$ cat src/rtl/uart_rx_ctrl.sv
// 8N1 UART receiver: 2-flop synchroniser, mid-bit sampling FSM and a
// one-entry VALID/ACK holding register with sticky overrun.
module uart_rx_ctrl #(
    parameter int BIT_TMR_MAX = 10416,
    parameter int HALF_BIT    = BIT_TMR_MAX / 2,
    parameter int TMR_WIDTH   = 14
) (
    input  logic       CLK,
    input  logic       RST,
    input  logic       RX,
    input  logic       ACK,
    output logic [7:0] DATA,
    output logic       VALID,
    output logic       OVERRUN,
    output logic       FRAME_ERR,
    output logic       BUSY
);

    typedef enum logic [2:0] {
        S_IDLE,
        S_START,
        S_DATA,
        S_STOP,
        S_BREAK
    } state_t;

    localparam logic [TMR_WIDTH-1:0] TMR_HALF = TMR_WIDTH'(HALF_BIT - 1);
    localparam logic [TMR_WIDTH-1:0] TMR_FULL = TMR_WIDTH'(BIT_TMR_MAX - 1);

    state_t               r_state;
    state_t               w_state_nxt;
    logic                 r_sync1;
    logic                 r_sync2;
    logic                 w_rx_s;
    logic [TMR_WIDTH-1:0] r_tmr;
    logic [TMR_WIDTH-1:0] w_tmr_nxt;
    logic [2:0]           r_bit;
    logic [2:0]           w_bit_nxt;
    logic [7:0]           r_shift;
    logic [7:0]           w_shift_nxt;
    logic                 w_deliver;
    logic                 w_frame_err;
    logic [7:0]           r_data;
    logic                 r_valid;
    logic                 r_overrun;
    logic                 r_ferr;

    assign w_rx_s = r_sync2;

    always_ff @(posedge CLK or posedge RST) begin
        if (RST) begin
            r_sync1 <= 1'b1;
            r_sync2 <= 1'b1;
        end else begin
            r_sync1 <= RX;
            r_sync2 <= r_sync1;
        end
    end

    always_ff @(posedge CLK or posedge RST) begin
        if (RST) begin
            r_state <= S_IDLE;
            r_tmr   <= '0;
            r_bit   <= 3'd0;
            r_shift <= 8'h00;
        end else begin
            r_state <= w_state_nxt;
            r_tmr   <= w_tmr_nxt;
            r_bit   <= w_bit_nxt;
            r_shift <= w_shift_nxt;
        end
    end

    always_comb begin
        w_state_nxt = r_state;
        w_tmr_nxt   = r_tmr + 1'b1;
        w_bit_nxt   = r_bit;
        w_shift_nxt = r_shift;
        w_deliver   = 1'b0;
        w_frame_err = 1'b0;
        unique case (r_state)
            S_IDLE: begin
                w_tmr_nxt = '0;
                if (!w_rx_s) begin
                    w_state_nxt = S_START;
                end
            end
            S_START: begin
                if (r_tmr == TMR_HALF) begin
                    w_tmr_nxt = '0;
                    if (w_rx_s) begin
                        w_state_nxt = S_IDLE;
                    end else begin
                        w_state_nxt = S_DATA;
                        w_bit_nxt   = 3'd0;
                    end
                end
            end
            S_DATA: begin
                if (r_tmr == TMR_FULL) begin
                    w_tmr_nxt   = '0;
                    w_shift_nxt = {w_rx_s, r_shift[7:1]};
                    w_bit_nxt   = r_bit + 3'd1;
                    if (r_bit == 3'd7) begin
                        w_state_nxt = S_STOP;
                    end
                end
            end
            S_STOP: begin
                if (r_tmr == TMR_FULL) begin
                    w_tmr_nxt = '0;
                    if (w_rx_s) begin
                        w_deliver   = 1'b1;
                        w_state_nxt = S_IDLE;
                    end else begin
                        w_frame_err = 1'b1;
                        w_state_nxt = S_BREAK;
                    end
                end
            end
            S_BREAK: begin
                // A line held low must rise before a new start bit counts.
                w_tmr_nxt = '0;
                if (w_rx_s) begin
                    w_state_nxt = S_IDLE;
                end
            end
            default: begin
                w_tmr_nxt   = '0;
                w_state_nxt = S_IDLE;
            end
        endcase
    end

    always_ff @(posedge CLK or posedge RST) begin
        if (RST) begin
            r_data    <= 8'h00;
            r_valid   <= 1'b0;
            r_overrun <= 1'b0;
            r_ferr    <= 1'b0;
        end else begin
            r_ferr <= w_frame_err;
            if (w_deliver) begin
                // Delivery wins over a same-cycle ACK: VALID stays set.
                r_data  <= r_shift;
                r_valid <= 1'b1;
                if (r_valid && !ACK) begin
                    r_overrun <= 1'b1;
                end
            end else if (r_valid && ACK) begin
                r_valid   <= 1'b0;
                r_overrun <= 1'b0;
            end
        end
    end

    assign DATA      = r_data;
    assign VALID     = r_valid;
    assign OVERRUN   = r_overrun;
    assign FRAME_ERR = r_ferr;
    assign BUSY      = (r_state != S_IDLE);

endmodule

$ cat config.mk
export PLATFORM = asap7
export DESIGN_NAME = uart_rx_ctrl
export DESIGN_NICKNAME = d
export VERILOG_FILES = /design/src/rtl/uart_rx_ctrl.sv
export SDC_FILE = /design/constraint.sdc
export NUM_CORES = 1
export LEC_CHECK = 0
export ABC_AREA = 1
export BUFFER_PORTS_ARGS = -buffer_cell BUFx3_ASAP7_75t_R
export CAP_MARGIN = 25
export CORE_ASPECT_RATIO = 0.7
export CORE_MARGIN = 1
export CORE_UTILIZATION = 40
export CORNER = TC
export CTS_CLUSTER_DIAMETER = 10
export DETAILED_ROUTE_END_ITERATION = 10
export PLACE_DENSITY_LB_ADDON = 0.08
export SYNTH_ARGS = -nofsm -noshare
export SYNTH_HDL_FRONTEND = slang
export SYNTH_SLANG_ARGS = --single-unit
export TNS_END_PERCENT = 1
$ cat constraint.sdc
# times in ps, capacitances in fF
create_clock -name CLK -period 260 [get_ports CLK]
set_input_delay 13 -clock CLK [delete_from_list [all_inputs] [get_ports CLK]]
set_output_delay 13 -clock CLK [all_outputs]
set_load 3 [all_outputs]
==> results_dict.tcl, run 1 <==
set metrics [dict create \
    area_delta_synth_final_pct 29.0 \
    fin_util_pct 53.0 \
    synth_top_area_share_pct 45.4 \
    grt_max_degree 20 \
    cap_violations 0 \
    setup_violations 34 \
    ir_drop_mv 3.10 \
    worstPathRequired_ps 299 \
    path_class "flip-flop to flip-flop" \
    htree_levels 2 \
    synth_simple_gate_area_share_pct 29.9 \
    fillCellCount 477 \
    dieArea_um2 127 \
    cts.sinks 41 \
    synth_xor_area_share_pct 2.34 \
    initial_core_util_pct 41.1 \
    worst_pin_slew_ps 105 \
    maxSlewViolCount 0 \
    drive_gt1_share_pct 31.0 \
    power_density_nw_per_um2 5240 \
    hold_slack_ps 4.22 \
    drt-vias-per-instance 5.54 \
    yosysTopAreaCell "DFFASRHQNx1" \
    gp_congestion 0.548 \
    rows 28 \
    place.detailed.hpwl_um 425 \
    crit_slowest_cell "DFFASRHQNx1" \
    ys_ff_latch 41 \
    synth_commonest_cells "51 x INVx1, 41 x DFFASRHQNx1, 39 x NOR2x1" \
    syn_area_um2 34.2 \
    core_area_um2 83.3 \
    io_buffers 15 \
    startpoint_type "flip-flop" \
    hold_viol_final 0 \
    clk_latency_ps 57 \
    antennaDiodeCount 0 \
    fin_crit_sh_pct 105 \
    outcome "complete, but fails checks" \
    layout_min_cycle_time_ps 274 \
    leakagePower_nw 40.3 \
    die_w_um 13.1 \
    cts_tree "done" \
    cp-end-kind "flip-flop" \
    ios 16 \
    first_global_vias 2007 \
    crit_chain "BUFx6f -> NOR3x2 -> NAND3x2 -> INVx5 -> NAND2x2 -> AOI21x1 -> BUFx6f -> AOI21x1 -> NOR2x1" \
    synthCells 248 \
    drt-pass1-iter-count 3 \
    timing.fmax_mhz 3650 \
    ys_seq_area_share_pct 45.4 \
    gr-total-overflow 0 \
    vias 2294 \
    path_clk_slew_ps 25 \
    slowest_delay_ps 77 \
    ys.warnings.count 1 \
    finalWirelength_um 581 \
    rsz0062_at_grt "true" \
    synth.most_common_cell "INVx1" \
    grt_usage_pct 5.78 \
    synth_comb_area_leader "simple AND/OR/NAND/NOR gates" \
    layout.nets 362 \
    fin_ws_ps -13.9 \
    cts-root-buf "BUFx4" \
    postSynthAreaPerCell_um2 0.138 \
    grt_pass1_wl_um 943 \
    cts_buffers 5 \
    violations "setup timing" \
    synth_area_leaders "DFFASRHQNx1 45%, NOR2x1 10%, INVx1 6.5%, AO21x1 5.6%, NAND2x1 5.1%" \
    worstPathArrival_ps 313 \
    fp.dieH_um 9.74 \
    ys.flop_type "DFFASRHQNx1" \
    skew_ps 3.73 \
    hp-class "input port to flip-flop" \
    cp_max_fo 8 \
    slew_headroom_pct 67.1 \
    routedWlPerCell_um 1.40 \
    first_iter_violations 36 \
    synth-compound-area-share_pct 13.5 \
    route.detailed.drc 0 \
    synth_fa_ha_area_share_pct 0 \
    async_flop_share_pct 100 \
    ys_types 28 \
    clockBufferDepth 2 \
    drtAntennaViolNets 0 \
]
[flip-flops by register name, summed over array words and instances (netlist names), 3 cells and up]
register / cells
r_tmr: 14
r_bit: 3
r_state: 3
r_shift: 8
DATA: 8
[worst paths after layout]
kind / from / endpoint / slack, ps / cells after the start
max in group asynchronous: RST / r_tmr[13] / 165 / 5
setup / recovery: r_tmr[1] / r_state[0] / -14 / 9
setup reg to reg: r_tmr[1] / r_state[0] / -14 / 9
hold reg to reg: r_sync1 / r_sync2 / 47 / 1
hold / removal: RX / r_sync1 / 4 / 4
min in group asynchronous: RST / r_tmr[4] / 7 / 4
[logic make-up after synthesis]
| kind of cell | Yosys count |
|---|---|
| simple gates | 97 |
| xor+xnor | 5 |
| buf+inv | 59 |
| flops | 41 |
| other cells | 1 |
| compound gates | 45 |
[routing by layer]
layer  part of all wire, %  wire length [um]  GRT usage (%)  up-vias
M4                     6.4                37           1.86       15
M3                      41               239           9.13       67
M1                       -                 -              -      930
M6                       0                 0              0        0
M7                       0                 0              0        -
M2                      50               293           16.3     1282
M5                     1.9                11           1.48        0
[stage by stage]
stage / setup TNS [ps] / setup slack (ps) / cells / instance area, um^2 / power (mW)
after global routing: -590 / -21.7 / 414 / 44.2 / 0.239
after floorplan: -271 / -24.4 / 288 / 36.0 / 0.119
after CTS: -301 / -14.2 / 408 / 43.5 / 0.233
after global placement: -217 / -19.4 / 390 / 41.7 / 0.122
final: -276 / -13.9 / 414 / 44.2 / 0.231
after detailed placement: -265 / -21.1 / 390 / 41.7 / 0.122
[placed cells by master (no fill, tap or decap)]
master	count
XOR2x2	5
NAND3x1	5
BUFx3	54
NAND2x2	7
NAND2x1	19
BUFx2	7
AO21x1	22
AOI211x1	1
OR3x1	5
INVx5	3
BUFx6f	4
BUFx4	5
AND3x1	3
NAND3x2	1
AND2x2	4
NOR3x2	2
AND3x2	5
NOR2x2	6
INVx4	1
INVx1	50
DFFASRHQNx1	41
OR2x4	1
NOR2x1	39
INVx2	2
TIEHIx1	41
AOI21x1	8
NOR3x1	1
BUFx8	1
OAI21x1	11
OA21x2	3
OR4x1	1
[area by class of cell]
cell class / count / area, um^2 / share of cell area, %
clock buffers: 6 / 0.685 / 1.55
flip-flops and latches: 41 / 15.5 / 35.2
tie cells: 41 / 1.79 / 4.06
clock inverters: 1 / 0.0875 / 0.198
multi-input cells: 149 / 16.0 / 36.2
inverters: 55 / 2.61 / 5.91
well taps: 56 / 1.63 / 3.70
repair buffers: 65 / 5.82 / 13.2
[critical path, delay by kind of cell, from the launching register on]
kind                   cells  cell delay (ps)
and+or+nand+nor            4               61
AOI/OAI and AO/OA          2               43
DFF                        1               77
buffers and inverters      3               70
[where the power goes]
part	internal, mW	total (mW)	switching, mW
Sequential	0.107	0.107	0.000288
Clock	0.0497	0.112	0.0619
Combinational	0.00333	0.0130	0.00960
Total	0.160	0.231	0.0718
[repair_timing]
item	4_1_cts	5_1_grt
gates resized for setup	1	3
endpoints found under the setup margin	33	37
endpoints found under the hold margin	12	0
setup buffers	3	5
pin swaps	26	14
hold buffers	7	0
cloned	1	1
Note: power is estimated with default switching activity, not from simulation.
==> run 2: changes to the inputs <==
--- a/config.mk
+++ b/config.mk
@@ -14,7 +14,7 @@
 export CORNER = TC
 export CTS_CLUSTER_DIAMETER = 10
 export DETAILED_ROUTE_END_ITERATION = 10
-export PLACE_DENSITY_LB_ADDON = 0.08
+export PLACE_DENSITY_LB_ADDON = 0.15
 export SYNTH_ARGS = -nofsm -noshare
 export SYNTH_HDL_FRONTEND = slang
 export SYNTH_SLANG_ARGS = --single-unit
==> results_dict.tcl, run 2 (synthesis gave the netlist of run 1 again) <==
set metrics [dict create \
    outcome "complete, but fails checks" \
    violations "setup timing" \
    fillCellCount 461 \
    gp_congestion 0.557 \
    layout_commonest_cell "BUFx3" \
    routedWlPerCell_um 1.43 \
    antennaDiodeCount 0 \
    layoutNonFillerInstCount 420 \
    ir_drop_mv 2.44 \
    cts-root-buf "BUFx4" \
    mostFrequentLayoutCells "57 x BUFx3, 49 x INVx1, 41 x DFFASRHQNx1, 41 x TIEHIx1, 38 x NOR2x1" \
    r2r_end "r_state[1]" \
    drt-vias-per-instance 5.57 \
    path_class "flip-flop to flip-flop" \
    first_iter_violations 57 \
    finalWirelength_um 601 \
    path_clk_slew_ps 26 \
    skew_ps 3.38 \
    fp.dieH_um 9.74 \
    rows 28 \
    area_delta_synth_final_pct 30.8 \
    grt_max_degree 20 \
    maxSlewViolCount 0 \
    hold_viol_final 0 \
    cts_tree "done" \
    cp_max_fo 8 \
    initial_core_util_pct 41.1 \
    min_to "r_sync1" \
    cts.sinks 41 \
    grt_usage_pct 5.99 \
    min_from "RX" \
    cap_violations 0 \
    power_density_nw_per_um2 5080 \
    layout.nets 367 \
    drtAntennaViolNets 0 \
    regArea_um2 15.5 \
    r2r_cells 9 \
    worst_pin_slew_ps 96.7 \
    total_power_mw 0.227 \
    htree_levels 2 \
    largest_reg_flops 14 \
    fin_ws_ps -7.59 \
    gr-total-overflow 0 \
    setup_violations 22 \
    worstPathRequired_ps 300 \
    worstPathArrival_ps 307 \
    r2r-start "r_tmr[0]" \
    drt-pass1-iter-count 3 \
    io_buffers 15 \
    clockBufferDepth 2 \
    drive_gt1_share_pct 32.7 \
    final_area_um2 44.8 \
    hp-class "input port to flip-flop" \
    startpoint_type "flip-flop" \
    die_w_um 13.1 \
    first_global_vias 2110 \
    grt_pass1_wl_um 972 \
    cts_buffers 5 \
    rrSetupSlack_ps -8 \
    clk_latency_ps 57 \
    multi_input_comb_area_um2 16.1 \
    dieArea_um2 127 \
    top_register "r_tmr" \
    rsz0062_at_grt "true" \
    core_area_um2 83.3 \
    route.detailed.drc 0 \
    slew_headroom_pct 69.8 \
    fin_util_pct 53.8 \
    dpl.cell_count 391 \
    leakagePower_nw 41.8 \
    ios 16 \
    layout_min_cycle_time_ps 268 \
    place.detailed.hpwl_um 439 \
    timing.fmax_mhz 3740 \
    vias 2339 \
    fin_crit_sh_pct 103 \
    holdPathStages 4 \
    cp-end-kind "flip-flop" \
    place_area_um2 41.7 \
]
==> run 2: cell types whose count changed in the layout (fill, tap and decap cells not counted), sizes merged <==
| cell | change |
|---|---|
| BUF | +5 |
| INV | +1 |
==> run 2: worst max-delay path: stages (launching register included) <==
cell,delay (ps)
DFFASRHQNx1,72
BUFx3,30
NOR3x2,15
NAND3x2,16
INVx5,10
NAND2x2,17
AOI21x1,30
BUFx6f,30
AOI21x1,12
NOR2x1,13
==> run 2: worst max path at each step <==
stage                     startpoint    endpoint  slack (ps)  depth (start not counted)
after floorplan            r_tmr[10]    r_tmr[2]         -24                          8
after global placement      r_tmr[0]    r_bit[0]         -22                          9
after detailed placement    r_tmr[0]    r_bit[0]         -29                          9
after CTS                  r_tmr[12]  r_shift[1]          -7                          8
after global routing        r_tmr[0]  r_state[1]         -17                          9
final                       r_tmr[0]  r_state[1]          -8                          9
==> run 2: layout make-up <==
| cell class | count | area share (%) |
|---|---|---|
| sequential | 41 | 34.7 |
| timing repair buffer | 70 | 14.2 |
| tie | 41 | 4.00 |
| tap | 56 | 3.65 |
| clock inverter | 2 | 0.391 |
| clock buffer | 6 | 1.30 |
| multi-input combinational | 149 | 35.9 |
| inverter | 55 | 5.86 |
==> run 2: repair_timing <==
item	CTS	global route
hold buffers	7	0
cloned	1	1
pin swaps	27	17
endpoints found under the hold margin	10	0
resized for setup	7	1
setup endpoints to repair	35	35
setup buffers	9	3
==> run 2: power breakdown <==
group / internal (mW) / total [mW] / switching [mW] / leakage (nW)
registers: 0.107 / 0.107 / 0.000367 / 6.03
clock network: 0.0424 / 0.107 / 0.0651 / 0.870
logic: 0.00333 / 0.0130 / 0.00967 / 34.9
total: 0.152 / 0.227 / 0.0751 / 41.8
==> run 2: metal layers <==
metal / global-route usage [%] / vias up / wire (um)
M1: - / 941 / -
M2: 15.6 / 1320 / 280
M3: 10.4 / 63 / 274
M4: 1.79 / 15 / 34
M5: 1.74 / 0 / 12
M6: 0 / 0 / 0
M7: 0 / - / 0
==> run 2: through the flow <==
step	setup TNS (ps)	setup WS [ps]	hold slack, ps
6_report	-75.6	-7.59	2.69
5_1_grt	-350	-16.8	1.26
4_1_cts	-115	-7.38	1.52
3_5_place_dp	-312	-28.9	17.1
3_3_place_gp	-214	-22.2	17.1
2_1_floorplan	-271	-24.4	2.62
==> run 3: changes to the inputs <==
--- a/config.mk
+++ b/config.mk
@@ -5,7 +5,6 @@
 export SDC_FILE = /design/constraint.sdc
 export NUM_CORES = 1
 export LEC_CHECK = 0
-export ABC_AREA = 1
 export BUFFER_PORTS_ARGS = -buffer_cell BUFx3_ASAP7_75t_R
 export CAP_MARGIN = 25
 export CORE_ASPECT_RATIO = 0.7
==> results_dict.tcl, run 3 <==
set metrics [dict create \
    die_w_um 12.2 \
    place.detailed.hpwl_um 361 \
    ir_drop_mv 2.07 \
    grt_usage_pct 5.75 \
    ios 16 \
    cts-root-buf "BUFx2" \
    violations "setup timing" \
    ys_ff_latch 41 \
    place_area_um2 36.4 \
    first_iter_violations 42 \
    path_class "flip-flop to flip-flop" \
    layout_min_cycle_time_ps 312 \
    finalWirelength_um 485 \
    synth_area_leaders "DFFASRHQNx1 53%, NAND2x1 8.1%, OA21x2 7.0%, INVx1 5.1%, AND3x1 3.9%" \
    fin_ws_ps -52.3 \
    layout_commonest_cell "BUFx3" \
    antennaDiodeCount 0 \
    io_buffers 15 \
    drive_gt1_share_pct 35.8 \
    slew_headroom_pct 59.3 \
    ys.warnings.count 1 \
    initial_core_util_pct 41.0 \
    cts_buffers 5 \
    cp_max_fo 4 \
    drt-pass1-iter-count 3 \
    drt-vias-per-instance 5.86 \
    grt_max_degree 20 \
    timing.fmax_mhz 3200 \
    first_global_vias 1833 \
    async_flop_share_pct 100 \
    ys_types 24 \
    rows 26 \
    fin_crit_sh_pct 120 \
    worstPathArrival_ps 350 \
    cap_violations 0 \
    startpoint_type "flip-flop" \
    path_clk_slew_ps 38 \
    cp-end-kind "flip-flop" \
    top_register "r_tmr" \
    total_power_mw 0.219 \
    hold_viol_final 0 \
    largest_reg_flops 14 \
    synth_top_area_share_pct 53.2 \
    synth.most_common_cell "DFFASRHQNx1" \
    fillCellCount 392 \
    gp_congestion 0.552 \
    synth_commonest_cells "41 x DFFASRHQNx1, 34 x INVx1, 27 x NAND2x1" \
    leakagePower_nw 34.2 \
    setup_violations 39 \
    postSynthAreaPerCell_um2 0.148 \
    htree_levels 2 \
    routedWlPerCell_um 1.38 \
    tns_ps -1001 \
    power_density_nw_per_um2 5720 \
    rsz0062_at_grt "true" \
    cts_tree "done" \
    clk_latency_ps 54 \
    clockBufferDepth 2 \
    syn_area_um2 29.2 \
    p_clk_share_pct 44.5 \
    final_area_um2 38.2 \
    internal_power_mw 0.149 \
    area_delta_synth_final_pct 30.8 \
    dieArea_um2 112 \
    grt_pass1_wl_um 847 \
    maxSlewViolCount 0 \
    ys_seq_area_share_pct 53.2 \
    mostFrequentLayoutCells "48 x BUFx3, 41 x DFFASRHQNx1, 41 x TIEHIx1" \
    fp.dieH_um 9.15 \
    skew_ps 5.52 \
    gr-total-overflow 0 \
    worstPathRequired_ps 298 \
    route.detailed.drc 0 \
    outcome "complete, but fails checks" \
    drtAntennaViolNets 0 \
    vias 2056 \
    p_switching_mw 0.0693 \
    seq_power_share_pct 49.5 \
    core_area_um2 71.3 \
    hp-class "input port to flip-flop" \
    combPwrFrac_pct 6.0 \
    fin_util_pct 53.6 \
    cts.sinks 41 \
    synthCells 197 \
    p_sw_share_pct 31.7 \
    layout.nets 302 \
    worst_pin_slew_ps 130 \
    ys.flop_type "DFFASRHQNx1" \
    place_ws_ps -46.3 \
    yosysTopAreaCell "DFFASRHQNx1" \
]
==> run 3: final timing paths <==
| kind | from | cells past startpoint | slack [ps] | end |
|---|---|---|---|---|
| max | r_tmr[0] | 6 | -52 | r_tmr[13] |
| min | ACK | 5 | 9 | OVERRUN |
| max reg2reg | r_tmr[0] | 6 | -52 | r_tmr[13] |
| min reg2reg | r_sync1 | 1 | 44 | r_sync2 |
| max in group asynchronous | RST | 5 | 147 | r_state[1] |
| min in group asynchronous | RST | 4 | 15 | r_tmr[9] |
==> run 3: per-layer routing <==
layer | wire length (um) | vias to the layer above | track usage (%)
M3 | 203 | 80 | 8.87
M5 | 15 | 0 | 2.02
M2 | 232 | 1153 | 15.8
M6 | 0 | 0 | 0
M7 | 0 | - | 0
M1 | - | 809 | -
M4 | 33 | 14 | 1.93
==> run 3: logic make-up (layout without fill, tap and decap cells) <==
group / after synthesis / after routing / share of synthesized area, %
buffers and inverters: 39 / 101 / 6.89
and+or+nand+nor: 74 / 74 / 23.7
xor gates and xnor gates: 5 / 5 / 2.75
other: 1 / 41 / 0.150
DFF: 41 / 41 / 53.2
AOI/OAI and AO/OA: 37 / 37 / 13.3
==> run 3: final cells by class <==
class | count | area (um^2) | area share (%)
flip-flops and latches | 41 | 15.5 | 40.7
multi-input cells | 116 | 12.0 | 31.5
repair buffers | 59 | 5.15 | 13.5
tie cells | 41 | 1.79 | 4.70
well taps | 52 | 1.52 | 3.97
inverters | 34 | 1.49 | 3.89
clock buffers | 7 | 0.612 | 1.60
clock inverters | 1 | 0.0729 | 0.191
==> run 3: metrics by stage <==
step	std cells	hold slack [ps]
5_1_grt	351	6.33
6_report	351	8.69
4_1_cts	350	0.254
2_1_floorplan	237	2.62
3_3_place_gp	333	17.0
3_5_place_dp	333	17.2
==> run 3: power groups by stage <==
stage	logic, mW	registers, mW	clock network [mW]
after floorplan	0.00807	0.112	0
after global placement	0.0108	0.112	0
after detailed placement	0.0109	0.112	0
after CTS	0.0129	0.108	0.0993
after global routing	0.0144	0.108	0.105
final	0.0132	0.108	0.0972
==> run 3: timing repair <==
action	4_1_cts	5_1_grt
hold endpoints to repair	15	1
gates resized for setup	2	1
setup endpoints to repair	39	39
pin swaps	6	6
hold buffers	8	1
setup buffers	1	0
==> run 3: worst max-delay path, stage by stage, from the launching register on <==
cell and delay, ps:
DFFASRHQNx1 70, BUFx3 27, OR5x1 50, OR5x1 47
OR5x1 47, XOR2x2 36, AND2x2 19
